`src/rtl/dual_issue_dispatcher_pkg.sv`:
```
// Shared state encodings for the dual-issue dispatcher and its per-processor trackers.
package dispatcher_pkg;

    typedef enum logic {
        RUN,
        DRAIN
    } disp_state_t;

    typedef enum logic [1:0] {
        FREE,
        WAIT_START,
        WAIT_DONE
    } tracker_state_t;

endpackage

```
`src/rtl/dual_issue_dispatcher_if.sv`:
```
// Decoded instruction stream handshake: the master offers instructions, the dispatcher accepts on valid&ready.
interface dual_issue_dispatcher_if #(
    parameter int REG_CTN_WIDTH = 5,
    parameter int INSTR_WIDTH   = 32
);
    logic                     instr_valid;
    logic                     instr_ready;
    logic [INSTR_WIDTH-1:0]   instr_payload;
    logic [REG_CTN_WIDTH-1:0] instr_rd;
    logic [REG_CTN_WIDTH-1:0] instr_rs1;
    logic [REG_CTN_WIDTH-1:0] instr_rs2;
    logic                     instr_barrier;

    modport master (
        output instr_valid, instr_payload, instr_rd, instr_rs1, instr_rs2, instr_barrier,
        input  instr_ready
    );

    modport slave (
        input  instr_valid, instr_payload, instr_rd, instr_rs1, instr_rs2, instr_barrier,
        output instr_ready
    );
endinterface

```
`src/rtl/dual_issue_dispatcher_tracker.sv`:
```
// Busy tracker for one processor: FREE until dispatched, then waits for the idle line to fall and rise again.
module processor_tracker
    import dispatcher_pkg::*;
(
    input  logic clk,
    input  logic rst_n,
    input  logic dispatch,
    input  logic processor_idle,
    output logic free
);

    tracker_state_t state, state_nxt;

    always_ff @(posedge clk) begin
        if (!rst_n) state <= FREE;
        else        state <= state_nxt;
    end

    // Idle still high right after a dispatch means the processor has not started yet.
    always_comb begin
        state_nxt = state;
        case (state)
            FREE:       if (dispatch)        state_nxt = WAIT_START;
            WAIT_START: if (!processor_idle) state_nxt = WAIT_DONE;
            WAIT_DONE:  if (processor_idle)  state_nxt = FREE;
            default:                         state_nxt = FREE;
        endcase
    end

    assign free = (state == FREE);

endmodule

```
`src/rtl/dual_issue_dispatcher.sv`:
```
// Issues decoded instructions to processor 1/2 with RAW/WAW hazard blocking and barrier draining; 1-cycle dispatch latency.
// Optional saturating statistics counters under DUAL_ISSUE_DISPATCH_STATS_EN.
module dual_issue_dispatcher
    import dispatcher_pkg::*;
#(
    parameter int REGISTER_AMOUNT = 32,
    parameter int REG_CTN_WIDTH   = $clog2(REGISTER_AMOUNT),
    parameter int INSTR_WIDTH     = 32
`ifdef DUAL_ISSUE_DISPATCH_STATS_EN
    ,
    parameter int STAT_WIDTH      = 16
`endif
) (
    input  logic                       clk,
    input  logic                       rst_n,
    dual_issue_dispatcher_if.slave     instr,
    input  logic [0:REGISTER_AMOUNT-1] processing_register_table,
    input  logic                       synchronized_processors,
    input  logic                       processor_idle_1,
    input  logic                       processor_idle_2,
    output logic                       boot_renew_register_1,
    output logic                       boot_renew_register_2,
    output logic [REG_CTN_WIDTH-1:0]   register_num,
    output logic [INSTR_WIDTH-1:0]     dispatch_payload_1,
    output logic [INSTR_WIDTH-1:0]     dispatch_payload_2,
    output logic                       dispatcher_draining
`ifdef DUAL_ISSUE_DISPATCH_STATS_EN
    ,
    output logic [STAT_WIDTH-1:0]      dispatch_count_1,
    output logic [STAT_WIDTH-1:0]      dispatch_count_2,
    output logic [STAT_WIDTH-1:0]      hazard_stall_count
`endif
);

    disp_state_t                state, state_nxt;
    logic                       free_1, free_2;
    logic                       ready_comb, fire, dispatch_1, dispatch_2;
    logic                       hazard;
    logic [0:REGISTER_AMOUNT-1] inflight, hazard_mask;

    // The table bit only sets a cycle after the boot pulse, so the pulsing rd is masked here meanwhile.
    always_comb begin
        inflight = '0;
        if (boot_renew_register_1 || boot_renew_register_2) inflight[register_num] = 1'b1;
    end

    assign hazard_mask = processing_register_table | inflight;
    assign hazard = ((instr.instr_rs1 != '0) && hazard_mask[instr.instr_rs1]) ||
                    ((instr.instr_rs2 != '0) && hazard_mask[instr.instr_rs2]) ||
                    ((instr.instr_rd  != '0) && hazard_mask[instr.instr_rd]);

    always_ff @(posedge clk) begin
        if (!rst_n) state <= RUN;
        else        state <= state_nxt;
    end

    always_comb begin
        state_nxt  = state;
        ready_comb = 1'b0;
        case (state)
            RUN: begin
                ready_comb = instr.instr_valid && !instr.instr_barrier && !hazard && (free_1 || free_2);
                if (instr.instr_valid && instr.instr_barrier) state_nxt = DRAIN;
            end
            DRAIN: begin
                ready_comb = free_1 && free_2 && (processing_register_table == '0) &&
                             !boot_renew_register_1 && !boot_renew_register_2 && synchronized_processors;
                if (instr.instr_valid && ready_comb) state_nxt = RUN;
            end
            default: state_nxt = RUN;
        endcase
    end

    assign instr.instr_ready   = rst_n && ready_comb;
    assign fire                = instr.instr_valid && instr.instr_ready;
    assign dispatch_1          = fire && free_1;
    assign dispatch_2          = fire && !free_1;
    assign dispatcher_draining = (state == DRAIN);

    processor_tracker u_tracker_1 (
        .clk            (clk),
        .rst_n          (rst_n),
        .dispatch       (dispatch_1),
        .processor_idle (processor_idle_1),
        .free           (free_1)
    );

    processor_tracker u_tracker_2 (
        .clk            (clk),
        .rst_n          (rst_n),
        .dispatch       (dispatch_2),
        .processor_idle (processor_idle_2),
        .free           (free_2)
    );

    always_ff @(posedge clk) begin
        if (!rst_n) begin
            boot_renew_register_1 <= 1'b0;
            boot_renew_register_2 <= 1'b0;
            register_num          <= '0;
            dispatch_payload_1    <= '0;
            dispatch_payload_2    <= '0;
        end else begin
            boot_renew_register_1 <= dispatch_1;
            boot_renew_register_2 <= dispatch_2;
            if (fire)       register_num       <= instr.instr_rd;
            if (dispatch_1) dispatch_payload_1 <= instr.instr_payload;
            if (dispatch_2) dispatch_payload_2 <= instr.instr_payload;
        end
    end

`ifdef DUAL_ISSUE_DISPATCH_STATS_EN
    localparam logic [STAT_WIDTH-1:0] STAT_ONE = STAT_WIDTH'(1);

    always_ff @(posedge clk) begin
        if (!rst_n) begin
            dispatch_count_1   <= '0;
            dispatch_count_2   <= '0;
            hazard_stall_count <= '0;
        end else begin
            if (boot_renew_register_1 && (dispatch_count_1 != '1))
                dispatch_count_1 <= dispatch_count_1 + STAT_ONE;
            if (boot_renew_register_2 && (dispatch_count_2 != '1))
                dispatch_count_2 <= dispatch_count_2 + STAT_ONE;
            if (instr.instr_valid && (state == RUN) && hazard && (hazard_stall_count != '1))
                hazard_stall_count <= hazard_stall_count + STAT_ONE;
        end
    end
`endif

endmodule

```
`src/flat_wrapper.sv`:
```
// flat-port wrapper written by rule: the top's interface ports become plain ports
module dual_issue_dispatcher_flat import dispatcher_pkg::*;
#(
    parameter int REGISTER_AMOUNT = 32,
    parameter int REG_CTN_WIDTH   = $clog2(REGISTER_AMOUNT),
    parameter int INSTR_WIDTH     = 32

)
  (clk, rst_n, processing_register_table, synchronized_processors, processor_idle_1, processor_idle_2, boot_renew_register_1, boot_renew_register_2, register_num, dispatch_payload_1, dispatch_payload_2, dispatcher_draining, instr_instr_valid, instr_instr_payload, instr_instr_rd, instr_instr_rs1, instr_instr_rs2, instr_instr_barrier, instr_instr_ready);
  dual_issue_dispatcher_if #(.REG_CTN_WIDTH(REG_CTN_WIDTH), .INSTR_WIDTH(INSTR_WIDTH)) instr_i ();
  input  logic clk;
  input  logic rst_n;
  input  logic [0:REGISTER_AMOUNT-1] processing_register_table;
  input  logic synchronized_processors;
  input  logic processor_idle_1;
  input  logic processor_idle_2;
  output logic boot_renew_register_1;
  output logic boot_renew_register_2;
  output logic [REG_CTN_WIDTH-1:0] register_num;
  output logic [INSTR_WIDTH-1:0] dispatch_payload_1;
  output logic [INSTR_WIDTH-1:0] dispatch_payload_2;
  output logic dispatcher_draining;
  input wire logic [$bits(instr_i.instr_valid)-1:0] instr_instr_valid;
  input wire logic [$bits(instr_i.instr_payload)-1:0] instr_instr_payload;
  input wire logic [$bits(instr_i.instr_rd)-1:0] instr_instr_rd;
  input wire logic [$bits(instr_i.instr_rs1)-1:0] instr_instr_rs1;
  input wire logic [$bits(instr_i.instr_rs2)-1:0] instr_instr_rs2;
  input wire logic [$bits(instr_i.instr_barrier)-1:0] instr_instr_barrier;
  output wire logic [$bits(instr_i.instr_ready)-1:0] instr_instr_ready;
  assign instr_i.instr_valid = instr_instr_valid;
  assign instr_i.instr_payload = instr_instr_payload;
  assign instr_i.instr_rd = instr_instr_rd;
  assign instr_i.instr_rs1 = instr_instr_rs1;
  assign instr_i.instr_rs2 = instr_instr_rs2;
  assign instr_i.instr_barrier = instr_instr_barrier;
  assign instr_instr_ready = instr_i.instr_ready;
  dual_issue_dispatcher #(.REGISTER_AMOUNT(REGISTER_AMOUNT), .REG_CTN_WIDTH(REG_CTN_WIDTH), .INSTR_WIDTH(INSTR_WIDTH)) u_core (.clk(clk), .rst_n(rst_n), .instr(instr_i), .processing_register_table(processing_register_table), .synchronized_processors(synchronized_processors), .processor_idle_1(processor_idle_1), .processor_idle_2(processor_idle_2), .boot_renew_register_1(boot_renew_register_1), .boot_renew_register_2(boot_renew_register_2), .register_num(register_num), .dispatch_payload_1(dispatch_payload_1), .dispatch_payload_2(dispatch_payload_2), .dispatcher_draining(dispatcher_draining));
endmodule
```
`config.mk`:
```
export PLATFORM = ihp-sg13g2
export DESIGN_NAME = dual_issue_dispatcher_flat
export DESIGN_NICKNAME = d
export VERILOG_FILES = /design/src/rtl/dual_issue_dispatcher_pkg.sv /design/src/rtl/dual_issue_dispatcher_if.sv /design/src/rtl/dual_issue_dispatcher_tracker.sv /design/src/rtl/dual_issue_dispatcher.sv /design/src/flat_wrapper.sv
export SDC_FILE = /design/constraint.sdc
export NUM_CORES = 1
export LEC_CHECK = 0
export BUFFER_PORTS_ARGS = -buffer_cell sg13g2_buf_4
export CAP_MARGIN = 20
export CORE_UTILIZATION = 31
export CTS_BUF_LIST = sg13g2_buf_4 sg13g2_buf_8
export CTS_CLUSTER_SIZE = 5
export DETAILED_ROUTE_END_ITERATION = 10
export PLACE_DENSITY = 0.47
export SLEW_MARGIN = 20
export SYNTH_ARGS = -nofsm -noshare
export SYNTH_HDL_FRONTEND = slang
export SYNTH_SLANG_ARGS = --single-unit
```
`constraint.sdc`:
```
create_clock -name clk -period 2.4 [get_ports clk]
set_clock_uncertainty 0.1 [all_clocks]
set_input_delay 0.36 -clock clk [delete_from_list [all_inputs] [get_ports clk]]
set_output_delay 0.36 -clock clk [all_outputs]
set_load 0.02 [all_outputs]
```
; Word-level counts from Yosys, hierarchy flattened
; Cells that the tools add are included.
; W data, S select, Z words.
[classes]
order_cmp = 5
eq_ne = 10
n_mux = 24
bitwise = 6
reduce_logical = 35
[op_table]
columns = operator, count
row1 = $logic_not A32 Y1, 1
row2 = $mux W32, 1
row3 = $or A32 B32 Y32, 1
row4 = $ge A6 B6 Y1 const B, 4
row5 = $not A5 Y6, 4
row6 = $logic_and A1 B1 Y1, 18
row7 = $bmux W1 S5, 3
row8 = $reduce_bool A5 Y1, 3
row9 = $mux W2, 6
row10 = $ne A2 B2 Y1 const B, 6
row11 = $pmux W2 S3, 2
row12 = $mux W1, 9
row13 = $lt A6 B1 Y1 const B, 1
row14 = $reduce_and A3 Y1, 2
row15 = $demux W1 S5, 1
row16 = $logic_not A1 Y1, 5
row17 = $eq A2 B1 Y1 const B, 2
row18 = $eq A2 B2 Y1 const B, 2
row19 = $logic_not A2 Y1, 2
row20 = $logic_or A1 B1 Y1, 4
row21 = $pmux W1 S2, 2
row22 = $not A1 Y1, 1
[word_totals]
reg_bits = 76
input_bits = 86
output_inout_bits = 73
word_cells = 88

; Logic depth before layout (Yosys ltp)
; Gate-level depths: netlist (run 1).
[depth]
depth_word = 22
depth_mapped = 13

; Hierarchy
; From an unflattened synthesis (run 1), not the netlist that was laid out.
[unflattened]
cells_unflattened = 884
area_unflattened_um2 = 11906.2
[by_module_without_submodules]
columns = mod, instances, cells_per_inst, area_per_inst_um2, seq_area_each_um2
row1 = dual_issue_dispatcher, 1, 862, 11539.7, 3527.2
row2 = processor_tracker, 2, 11, 183.3, 98.0

; Worst setup path before layout (run 1)
; OpenSTA, ideal clock, no wires.
[synth_timing]
path_type = in2reg
start = input instr_instr_rs1[0]
end = register u_core.dispatch_payload_1[26]
arrival_ns = 1.800
required_ns = 2.180
path_slack_ns = 0.380
path_stages = 12
cell_sequence = buf_2 -> inv_1 -> nand2_1 -> nor3_1 -> nor4_1 -> nor4_1 -> nand4_1 -> nor4_2 -> buf_4 -> buf_4 -> mux2_1 -> nand3_1
[synth_between]
elab_chain_cells = 14
[synth_rtl]
columns = element, line_no
row1 = start: declaration, flat_wrapper.sv:26  ; input wire logic [$bits(instr_i.instr_rs1)-1:0] instr_instr_rs1;
row2 = $not A5 Y6 (not written as such), dual_issue_dispatcher.sv:48  ; assign hazard = ((instr.instr_rs1 != '0) && hazard_mask[instr.instr_rs1]) ||
row3 = $bmux W1 S5, dual_issue_dispatcher.sv:48
row4 = $mux W1 (not written as such) (2 in a row), dual_issue_dispatcher.sv:48
row5 = $logic_and A1 B1 Y1 (*), dual_issue_dispatcher.sv:48
row6 = $logic_or A1 B1 Y1 (*), dual_issue_dispatcher.sv:48
row7 = $logic_or A1 B1 Y1 (*), dual_issue_dispatcher.sv:49  ; ((instr.instr_rs2 != '0) && hazard_mask[instr.instr_rs2]) ||
row8 = $logic_not A1 Y1 (*), dual_issue_dispatcher.sv:62  ; ready_comb = instr.instr_valid && !instr.instr_barrier && !hazard && (free_1 || free_2);
row9 = $logic_and A1 B1 Y1 (*) (2 in a row), dual_issue_dispatcher.sv:62
row10 = $pmux W1 S2 (*), dual_issue_dispatcher.sv:60  ; case (state)
row11 = $logic_and A1 B1 Y1 (*), dual_issue_dispatcher.sv:74  ; assign instr.instr_ready = rst_n && ready_comb;
row12 = $logic_and A1 B1 Y1 (*), dual_issue_dispatcher.sv:75  ; assign fire = instr.instr_valid && instr.instr_ready;
row13 = $logic_and A1 B1 Y1 (*), dual_issue_dispatcher.sv:76  ; assign dispatch_1 = fire && free_1;
row14 = end signal: assignment, dual_issue_dispatcher.sv:107  ; if (dispatch_1) dispatch_payload_1 <= instr.instr_payload;
row15 = end: declaration, dual_issue_dispatcher.sv:24  ; output logic [INSTR_WIDTH-1:0] dispatch_payload_1,
; Every way passes the cells marked *; elsewhere a longest branch is shown, timed or not. The select of a mux whose other input is x is not followed.
; A chain may end at the register's enable or synchronous reset.

; Worst setup path in the final report (run 1)
[layout_timing]
start = register u_core.register_num[2]
end = output instr_instr_ready
[layout_between]
elab_chain_cells = 18
[layout_rtl]
columns = element, line_no
row1 = start: declaration, dual_issue_dispatcher.sv:23  ; output logic [REG_CTN_WIDTH-1:0] register_num,
row2 = start signal: assignment, dual_issue_dispatcher.sv:106  ; if (fire) register_num <= instr.instr_rd;
row3 = $not A5 Y6 (not written as such) (*), dual_issue_dispatcher.sv:44  ; if (boot_renew_register_1 || boot_renew_register_2) inflight[register_num] = 1'b1;
row4 = $ge A6 B6 Y1 (not written as such) or $lt A6 B1 Y1 (tied branches), dual_issue_dispatcher.sv:44
row5 = $logic_and A1 B1 Y1 (not written as such), dual_issue_dispatcher.sv:44
row6 = $mux W1 (not written as such), dual_issue_dispatcher.sv:44
row7 = $demux W1 S5 (*), dual_issue_dispatcher.sv:44
row8 = $mux W32 (*), dual_issue_dispatcher.sv:44
row9 = $or A32 B32 Y32 (*), dual_issue_dispatcher.sv:47  ; assign hazard_mask = processing_register_table | inflight;
row10 = $bmux W1 S5 (on tied branches), "dual_issue_dispatcher.sv:48, dual_issue_dispatcher.sv:49"
row11 = $mux W1 (on tied branches) (2 in a row), "dual_issue_dispatcher.sv:48, dual_issue_dispatcher.sv:49"
row12 = $logic_and A1 B1 Y1 (on tied branches), "dual_issue_dispatcher.sv:48, dual_issue_dispatcher.sv:49"
row13 = $logic_or A1 B1 Y1, dual_issue_dispatcher.sv:48
row14 = $logic_or A1 B1 Y1 (*), dual_issue_dispatcher.sv:49
row15 = $logic_not A1 Y1 (*), dual_issue_dispatcher.sv:62
row16 = $logic_and A1 B1 Y1 (*) (2 in a row), dual_issue_dispatcher.sv:62
row17 = $pmux W1 S2 (*), dual_issue_dispatcher.sv:60
row18 = $logic_and A1 B1 Y1 (*), dual_issue_dispatcher.sv:74
row19 = end: declaration, flat_wrapper.sv:29  ; output wire logic [$bits(instr_i.instr_ready)-1:0] instr_instr_ready;
; Marked as above.

==> results of run 1 <==
[flip-flops by register name, summed over array words and instances, names as in the netlist]
signal                        count
u_core.boot_renew_register_1      1
u_core.boot_renew_register_2      1
u_core.dispatch_payload_1        32
u_core.dispatch_payload_2        32
u_core.dispatcher_draining        1
u_core.register_num               5
u_core.u_tracker_1.state          2
u_core.u_tracker_2.state          2
[worst max-delay path: stages (launching register included)]
cell and delay, ps:
dfrbpq_1 260, nand3b_1 280, nor3_1 330, nor4_1 100, o21ai_1 130, nand4_1 190
nand4_1 100, nor4_2 70, nor2_2 70, nor2_2 60, buf_8 90
[worst min-delay path by stage]
stage,slack [ps],end,from,cells past startpoint
6_report,160,u_core.u_tracker_1.state[1]$_SDFFE_PN0P_,processor_idle_1,2
5_1_grt,140,u_core.u_tracker_1.state[1]$_SDFFE_PN0P_,processor_idle_1,2
4_1_cts,150,u_core.u_tracker_1.state[1]$_SDFFE_PN0P_,processor_idle_1,2
3_5_place_dp,210,u_core.u_tracker_2.state[1]$_SDFFE_PN0P_,u_core.u_tracker_2.state[0]$_SDFFE_PN0P_,2
3_3_place_gp,200,u_core.u_tracker_2.state[1]$_SDFFE_PN0P_,u_core.u_tracker_2.state[0]$_SDFFE_PN0P_,2
2_1_floorplan,180,u_core.u_tracker_2.state[1]$_SDFFE_PN0P_,u_core.u_tracker_2.state[0]$_SDFFE_PN0P_,2
[report_power, final]
part           internal, mW  switching [mW]
sequential             1.74          0.0134
combinational         0.183           0.213
clock                 0.520           0.344
total                  2.45           0.571
[routing by layer]
layer	part of all wire, %	vias to the layer above	wire length [µm]
Metal1	-	3307	-
Metal2	50	2931	15500
Metal3	45	231	13900
Metal4	5.3	0	1640
Metal5	0	-	0
[kinds of logic after synthesis]
group | count (synthesis)
XOR/XNOR | 1
multiplexers | 71
AO/OA/AOI/OAI | 50
AND/OR/NAND/NOR | 480
other | 1
flip-flops | 76
buffers and inverters | 80
[layout by cell type (no fill, tap or decap)]
cell type and n:
mux4_1 3, mux2_1 68, inv_1 21, nand3_1 118
buf_2 16, inv_4 1, buf_8 23, and2_1 68
or2_1 37, nor3_1 66, nor2_1 35, nor2_2 5
tiehi 76, nand4_1 12, a21oi_1 11, nor3_2 5
dfrbpq_1 73, or4_1 8, or2_2 2, and4_1 3
nor2b_2 2, or3_1 3, dfrbpq_2 3, a221oi_1 7
a21o_1 1, and3_2 1, xnor2_1 1, nor4_1 29
buf_4 165, nor2b_1 6, o21ai_1 24, and3_1 3
a22oi_1 7, nor4_2 9, nand2b_1 10, nand2_1 50
buf_1 86, nand3b_1 8
[layout make-up]
cell class | count | area, µm² | share of cell area (%)
clock buffer | 17 | 401 | 2.76
timing repair buffer | 273 | 3310 | 22.7
inverter | 18 | 103 | 0.711
multi-input combinational | 602 | 6430 | 44.2
sequential | 76 | 3730 | 25.6
tie | 76 | 552 | 3.79
clock inverter | 4 | 21.8 | 0.150
[timing repair]
action | CTS | global route
gates resized for setup | 9 | 28
setup endpoints to repair | 10 | 64
setup buffers | 11 | 14
pin swaps | 4 | 12
==> impl_metrics.tcl, run 1 <==
set metrics [dict create \
    status "finished with violations" \
    violations "fanout limit" \
    synth_xor_area_share_pct 0.136 \
    critPathMaxFanout 8 \
    ff2ff_path_depth 12 \
    grt_max_degree 17 \
    busiest_layer "Metal2" \
    clkLatencyLatePin_ps 230 \
    rr_startpoint "u_core.register_num[2]$_SDFFE_PN0P_" \
    yosysTopAreaCell "dfrbpq_1" \
    hold_viol_final 0 \
    finalInstanceArea_mm2 0.0145 \
    synth-seq-cells 76 \
    ctsLongestPathBuffers 2 \
    firstDrtPassIters 5 \
    max_freq_mhz 422 \
    max_cap_violations 0 \
    ys_top_cells_by_area "dfrbpq_1 (35%), mux2_1 (12%), nand3_1 (10%), nor3_1 (6.0%), and2_1 (5.8%)" \
    gp_congestion 0.536 \
    cts_buffers 17 \
    die_x_um 220 \
    max_slew_margin_pct 85.9 \
    hold_buffers 0 \
    htree_levels 4 \
    worstReg2RegEnd "u_core.dispatch_payload_2[1]$_SDFFE_PN0P_" \
    finalWorstSetupSlack_ps 29.6 \
    area_delta_synth_final_pct 36.6 \
    p_leak_nw 1270 \
    final_core_util_pct 43.4 \
    cts_num_sinks 76 \
    vias 6469 \
    drtIter0Drc 400 \
    end_kind "primary output" \
    use_metal2_pct 20.5 \
    portBuffers 158 \
    final_cells 1066 \
    wl_per_cell_um 29.1 \
    tritoncts "done" \
    synth_ff_type "dfrbpq_1" \
    holdWs_ps 164 \
    die_area_mm2 0.0485 \
    drc 0 \
    placed_area_mm2 0.0137 \
    muxShareOfSynthArea_pct 12.7 \
    clkTransAtPathRegs_ps 30 \
    synth.most_common_cell "nand3_1" \
    grtUsagemetal3_pct 13.5 \
    critPathLaunchType "register" \
    place_ws_ps -7.18 \
    worstMarginPinSlew_ps 354 \
    nets 1150 \
    crit_type "reg -> out" \
    hpwl_um 26100 \
    power.density_mw_per_mm2 208 \
    synth_area_per_cell_um2 14.0 \
    cts_root_buf "buf_8" \
    initial_utilization_pct 31.8 \
    critPathRequiredTime_ps 1940 \
    synth_compound_area_share_pct 4.77 \
    holdCritPathClass "in -> reg" \
    setup-violations-final 0 \
    cp-endpoint "instr_instr_ready" \
    vdd_ir_drop_max_mv 3.72 \
    tns_ps 0 \
    synthSimpleGateAreaFrac_pct 41.4 \
    via_per_inst 6.07 \
    drtAntennaViolNets 0 \
    std_cell_rows 48 \
    arrival_ps 1910 \
    taps 0 \
    synth_area_mm2 0.0106 \
    drt-total-wl_um 31000 \
    dieHeight_um 220 \
    synthTopCellsByCount "nand3_1 (118), dfrbpq_1 (76), nor3_1 (71), and2_1 (68), mux2_1 (68)" \
    antenna_found_initial 0 \
    syn_inst 759 \
    yosysWarnings 1 \
    synth_comb_area_leader "simple AND/OR/NAND/NOR gates" \
    r2r_slack_ps 140 \
    drive_gt1_share_pct 21.8 \
    synth.distinct_cells 34 \
    post-route-period-util_pct 98.8 \
    dpl.cell_count 1020 \
    drv_fanout 1 \
    fillers 2113 \
    finalPower_mw 3.02 \
    metal4_usage_pct 0.653 \
    seq_area_frac_synth_pct 35.0 \
    fin_crit_ps 2370 \
    synth_top_area_share_pct 35.0 \
    grt_first_pass_wirelength_um 46800 \
    grt_pass1_vias 6648 \
    core_area_mm2 0.0335 \
    rsz0062_at_grt "yes" \
    globalRouteTotalUtil_pct 8.47 \
    antenna_cells 0 \
    pin_count 159 \
    grt-ovfl-total 0 \
    maxSlewViolCount 0 \
    cp-startpoint "u_core.register_num[2]$_SDFFE_PN0P_" \
]
Power figures use the tool's default switching activity.
==> run 2, diff against run 1 <==
- ABC_CLOCK_PERIOD_IN_PS: unset -> 2400
- MAX_ROUTING_LAYER: unset -> Metal4
- PLACE_DENSITY: 0.47 -> unset
- PLACE_DENSITY_LB_ADDON: unset -> 0.3
==> run 2 against run 1 <==
  * The flow still finishes with violations (fanout limit)
  * Clock-buffer cell count did not move
  * Non-clock buffer count did not move
  * Cell count did not move
  * Clock power rose by 1%
  * Sequential share of layout area rose by 0.14 points
  * Fmax fell by 0.87%
  * Critical path depth rose by 1
==> impl_metrics.tcl, run 2 (synthesis gave the netlist of run 1 again) <==
set metrics [dict create \
    worstMarginPinSlew_ps 410 \
    cpMaxStageDelayCell "nor4_2" \
    htree_levels 4 \
    antenna_cells 0 \
    critPathLaunchType "register" \
    gp_congestion 0.674 \
    hpwl_um 24900 \
    drt-total-wl_um 30200 \
    fin_crit_ps 2390 \
    antenna_found_initial 0 \
    globalRouteTotalUtil_pct 11.3 \
    rsz0062_at_grt "yes" \
    cts_num_sinks 76 \
    grt_max_degree 17 \
    clkTransAtPathRegs_ps 30 \
    nets 1150 \
    core_area_mm2 0.0335 \
    hold_buffers 0 \
    multi_input_area_mm2 0.00642 \
    final_cells 1066 \
    pin_count 159 \
    die_area_mm2 0.0485 \
    tritoncts "done" \
    critPathMaxFanout 5 \
    end_kind "primary output" \
    drv_fanout 1 \
    drc 0 \
    metal2Wirelength_um 14900 \
    hold_viol_final 0 \
    maxSlewViolCount 0 \
    layout_commonest_cell "buf_4" \
    p_leak_nw 1270 \
    hold_path_end "u_core.u_tracker_1.state[1]$_SDFFE_PN0P_" \
    taps 0 \
    ff2ff_path_depth 13 \
    power.density_mw_per_mm2 209 \
    vdd_ir_drop_max_mv 4.12 \
    grt-ovfl-total 0 \
    setup-violations-final 0 \
    fillers 2128 \
    highest_layer "Metal4" \
    die_x_um 220 \
    portBuffers 158 \
    dieHeight_um 220 \
    route.metal4.wl_um 1630 \
    cts_root_buf "buf_8" \
    cts_buffers 17 \
    arrival_ps 1930 \
    vias 6434 \
    finalWorstSetupSlack_ps 8.81 \
    initial_utilization_pct 31.8 \
    status "finished with violations" \
    clkLatencyLatePin_ps 230 \
    tns_ps 0 \
    worstReg2RegEnd "u_core.dispatch_payload_2[31]$_SDFFE_PN0P_" \
    hold_depth 2 \
    seq_area_mm2 0.00373 \
    post-route-period-util_pct 99.6 \
    crit_top_cell "nor2_2" \
    crit_type "reg -> out" \
    dpl.cell_count 1026 \
    drtIter0Drc 388 \
    placed_area_mm2 0.0137 \
    violations "fanout limit" \
    critPathRequiredTime_ps 1940 \
    std_cell_rows 48 \
    max_cap_violations 0 \
    area_delta_synth_final_pct 35.9 \
    firstDrtPassIters 4 \
    max_slew_margin_pct 83.6 \
    grt_first_pass_wirelength_um 45000 \
    ctsLongestPathBuffers 2 \
    finalInstanceArea_mm2 0.0145 \
    max_stage_delay_ps 260 \
    largestRegisters "u_core.dispatch_payload_1: 32 flops, u_core.dispatch_payload_2: 32 flops, u_core.register_num: 5 flops" \
    mostFrequentLayoutCells "buf_4 (167), nand3_1 (118), buf_1 (86)" \
    max_freq_mhz 418 \
    holdCritPathClass "in -> reg" \
    drtAntennaViolNets 0 \
    place_ws_ps -1.14 \
    wl_per_cell_um 28.4 \
    via_per_inst 6.04 \
    holdCritStartpoint "processor_idle_1" \
    rr_startpoint "u_core.register_num[4]$_SDFFE_PN0P_" \
    r2r_slack_ps 70 \
    drive_gt1_share_pct 21.7 \
    cp_cell_sequence "o21ai_1 > buf_2 > or4_1 > nor2b_2 > mux4_1 > a21o_1 > nand4_1 > nor4_2 > nor2_2 > nor2_2 > buf_4" \
    grt_pass1_vias 6552 \
    wl_metal3_um 13700 \
    finalPower_mw 3.03 \
]
==> run 2: changes by cell type in the layout (fill, tap and decap cells not counted), moves of 2 or more <==
cell	change
buf_4	+2
nand2b_2	+2
buf_8	-5
nor3_1	+5
nor3_2	-5
nand2b_1	-2
buf_2	+3
==> run 2: worst max-delay path by stage <==
stage	startpoint	depth (start not counted)	slack, ps	endpoint
2_1_floorplan	instr_instr_rs1[0]	12	380	u_core.dispatch_payload_1[26]$_SDFFE_PN0P_
6_report	u_core.boot_renew_register_1$_SDFF_PN0_	11	9	instr_instr_ready
3_3_place_gp	instr_instr_rd[0]	13	10	u_core.dispatch_payload_1[27]$_SDFFE_PN0P_
5_1_grt	u_core.boot_renew_register_1$_SDFF_PN0_	11	-110	instr_instr_ready
3_5_place_dp	instr_instr_rd[0]	13	-1	u_core.dispatch_payload_1[15]$_SDFFE_PN0P_
4_1_cts	u_core.register_num[3]$_SDFFE_PN0P_	11	10	instr_instr_ready
==> run 2: worst max-delay path: cells and delay by family, from the launching register on <==
family | cells | cell delay, ps
AND/OR/NAND/NOR | 6 | 830
multiplexers | 1 | 180
buffers and inverters | 2 | 240
flip-flops | 1 | 190
AO/OA/AOI/OAI | 2 | 260
==> run 2: what timing repair did <==
| item | 4_1_cts | 5_1_grt |
|---|---|---|
| endpoints found under the setup margin | 2 | 60 |
| resized for setup | 7 | 26 |
| setup buffers | 9 | 10 |
| cloned | 0 | 0 |
| endpoints found under the hold margin | 0 | 0 |
| pin swaps | 2 | 11 |
==> run 2: routing by layer <==
layer	global-route usage [%]	up-vias
Metal5	-	-
Metal1	-	3303
Metal2	19.6	2872
Metal3	13.2	259
Metal4	0.408	0
==> run 2: cell type report <==
cell class	instances	area share, %
Sequential cell	76	25.8
Tie cell	76	3.81
Timing Repair Buffer	273	22.4
Clock buffer	17	2.77
Clock inverter	4	0.151
Inverter	18	0.690
Multi-Input combinational cell	602	44.4
==> run 2: metrics by stage <==
step           hold slack, ps  util [%]
2_1_floorplan             183         -
3_3_place_gp              195      40.9
3_5_place_dp              197      40.9
4_1_cts                   162      42.5
5_1_grt                   154      43.1
6_report                  172      43.1
==> run 2: power by group <==
group          total (mW)  internal, mW  switching (mW)
sequential           1.76          1.74          0.0130
combinational       0.398         0.182           0.216
clock               0.874         0.520           0.353
==> run 3, diff against run 2 <==
- PLACE_DENSITY: unset -> 0.56
- PLACE_DENSITY_LB_ADDON: 0.3 -> unset
==> run 3 against run 2 <==
  * The flow still finishes with violations (fanout limit)
  * Routed wire length about the same
  * First-iteration DRC count grew 20%
  * Via count increased by 0.31%
  * Sequential cell count unchanged
  * Hold slack gained 0.90 ps
  * Sequential power about the same
  * Register-to-register slack about the same
  * Die area did not move
  * Setup slack better by 38 ps
  * Clock-buffer cell count stayed put
  * Sequential share of layout area decreased by 0.46 points
  * Critical path type unchanged
==> impl_metrics.tcl, run 3 (synthesis gave the netlist of run 1 again) <==
set metrics [dict create \
    tritoncts "done" \
    die_area_mm2 0.0485 \
    via_per_inst 6.04 \
    max_stage_delay_ps 260 \
    antenna_cells 0 \
    htree_levels 4 \
    hpwl_um 25000 \
    ctsLongestPathBuffers 2 \
    layout_commonest_cell "buf_4" \
    drtAntennaViolNets 0 \
    critPathMaxFanout 6 \
    max_slew_margin_pct 84.9 \
    vias 6454 \
    dieHeight_um 220 \
    portBuffers 158 \
    holdCritPathClass "in -> reg" \
    maxSlewViolCount 0 \
    fillers 2112 \
    hold_buffers 0 \
    p_leak_nw 1260 \
    cts_buffers 17 \
    grt_first_pass_wirelength_um 44900 \
    fin_crit_ps 2350 \
    antenna_found_initial 0 \
    dpl.cell_count 1025 \
    crit_type "reg -> out" \
    final_cells 1068 \
    taps 0 \
    hold_depth 2 \
    worstMarginPinSlew_ps 380 \
    mostFrequentLayoutCells "buf_4 (168), nand3_1 (118), buf_1 (85)" \
    critPathLaunchType "register" \
    clkLatencyLatePin_ps 230 \
    max_cap_violations 0 \
    post-route-period-util_pct 98.0 \
    violations "fanout limit" \
    pin_count 159 \
    gp_congestion 0.663 \
    status "finished with violations" \
    cp_cell_sequence "o21ai_1 > buf_2 > buf_8 > buf_8 > nor3_2 > nor4_2 > nor4_2 > nor2_1 > nand4_1 > nor4_2 > nor2_2 > nor2_2 > buf_8" \
    vdd_ir_drop_max_mv 3.40 \
    crit_family "simple AND/OR/NAND/NOR gates" \
    seq_area_mm2 0.00373 \
    finalPower_mw 3.03 \
    initial_utilization_pct 31.8 \
    critPathRequiredTime_ps 1940 \
    std_cell_rows 48 \
    globalRouteTotalUtil_pct 11.2 \
    clkTransAtPathRegs_ps 30 \
    grt_pass1_vias 6571 \
    arrival_ps 1890 \
    die_x_um 220 \
    firstDrtPassIters 5 \
    area_delta_synth_final_pct 38.5 \
    worstReg2RegEnd "u_core.register_num[1]$_SDFFE_PN0P_" \
    drv_fanout 1 \
    hold_path_end "u_core.u_tracker_1.state[1]$_SDFFE_PN0P_" \
    drtIter0Drc 464 \
    cts_root_buf "buf_8" \
    holdCritStartpoint "processor_idle_1" \
    grt_max_degree 17 \
    largestRegisters "u_core.dispatch_payload_1: 32 flops, u_core.dispatch_payload_2: 32 flops, u_core.register_num: 5 flops" \
    nets 1152 \
    power.density_mw_per_mm2 205 \
    cpMaxStageDelayCell "nor4_2" \
    multi_input_area_mm2 0.00657 \
    r2r_slack_ps 80 \
    drt-total-wl_um 30300 \
    drc 0 \
    end_kind "primary output" \
    grt-ovfl-total 0 \
    ff2ff_path_depth 15 \
    core_area_mm2 0.0335 \
    setup-violations-final 0 \
    rsz0062_at_grt "yes" \
    rr_startpoint "u_core.boot_renew_register_1$_SDFF_PN0_" \
    hold_viol_final 0 \
    wl_per_cell_um 28.3 \
    cp.buffers_inverters 4 \
    drive_gt1_share_pct 23.7 \
    cts_num_sinks 76 \
    max_freq_mhz 425 \
]
run 3: power by group:
group | total (mW) | switching [mW] | internal [mW]
Sequential | 1.76 | 0.0127 | 1.74
Clock | 0.873 | 0.352 | 0.520
Combinational | 0.400 | 0.217 | 0.183
Total | 3.03 | 0.582 | 2.45
run 3: worst register-to-register path: cells and delay by family (launching register included):
kind	cells	stage delay [ps]
compound gates	1	90
buf+inv	6	730
flops	1	190
mux	1	180
simple gates	7	920
run 3: per-layer routing:
layer	vias up	track usage, %	routed length, µm
Metal5	-	-	0
Metal4	0	0.145	1470
Metal3	246	13.3	13600
Metal2	2899	19.6	15100
Metal1	3309	-	-
run 3: worst max path at each step:
stage | from | end | slack (ps) | cells after the start
finish | u_core.boot_renew_register_1$_SDFF_PN0_ | instr_instr_ready | 50 | 13
global route | u_core.boot_renew_register_1$_SDFF_PN0_ | instr_instr_ready | -50 | 13
CTS | u_core.boot_renew_register_2$_SDFF_PN0_ | u_core.dispatch_payload_2[6]$_SDFFE_PN0P_ | 1 | 13
detailed placement | u_core.boot_renew_register_1$_SDFF_PN0_ | u_core.dispatch_payload_2[8]$_SDFFE_PN0P_ | 30 | 12
global placement | instr_instr_rs2[0] | u_core.dispatch_payload_2[11]$_SDFFE_PN0P_ | 30 | 12
floorplan | instr_instr_rs1[0] | u_core.dispatch_payload_1[26]$_SDFFE_PN0P_ | 380 | 12
run 3: final cells by class:
cell class	instances	share of cell area (%)
clock inverters	4	0.148
inverters	18	0.677
clock buffers	17	2.72
repair buffers	275	22.9
tie cells	76	3.74
multi-input cells	602	44.5
flip-flops and latches	76	25.3
run 3: metrics by stage:
stage	TNS, ps	instance area [µm²]	hold WS, ps	setup slack (ps)	utilization [%]
finish	0	14700	172	47.2	44.0
global route	-54.6	14700	164	-49.7	44.0
CTS	0	14300	162	1.47	42.7
detailed placement	0	13800	206	27.0	41.1
global placement	0	13800	201	31.4	41.1
floorplan	0	11200	183	380	-
run 3: what timing repair did:
action	4_1_cts	5_1_grt
setup buffers	6	16
gates resized for setup	9	47
setup endpoints to repair	1	69
pin swaps	5	28
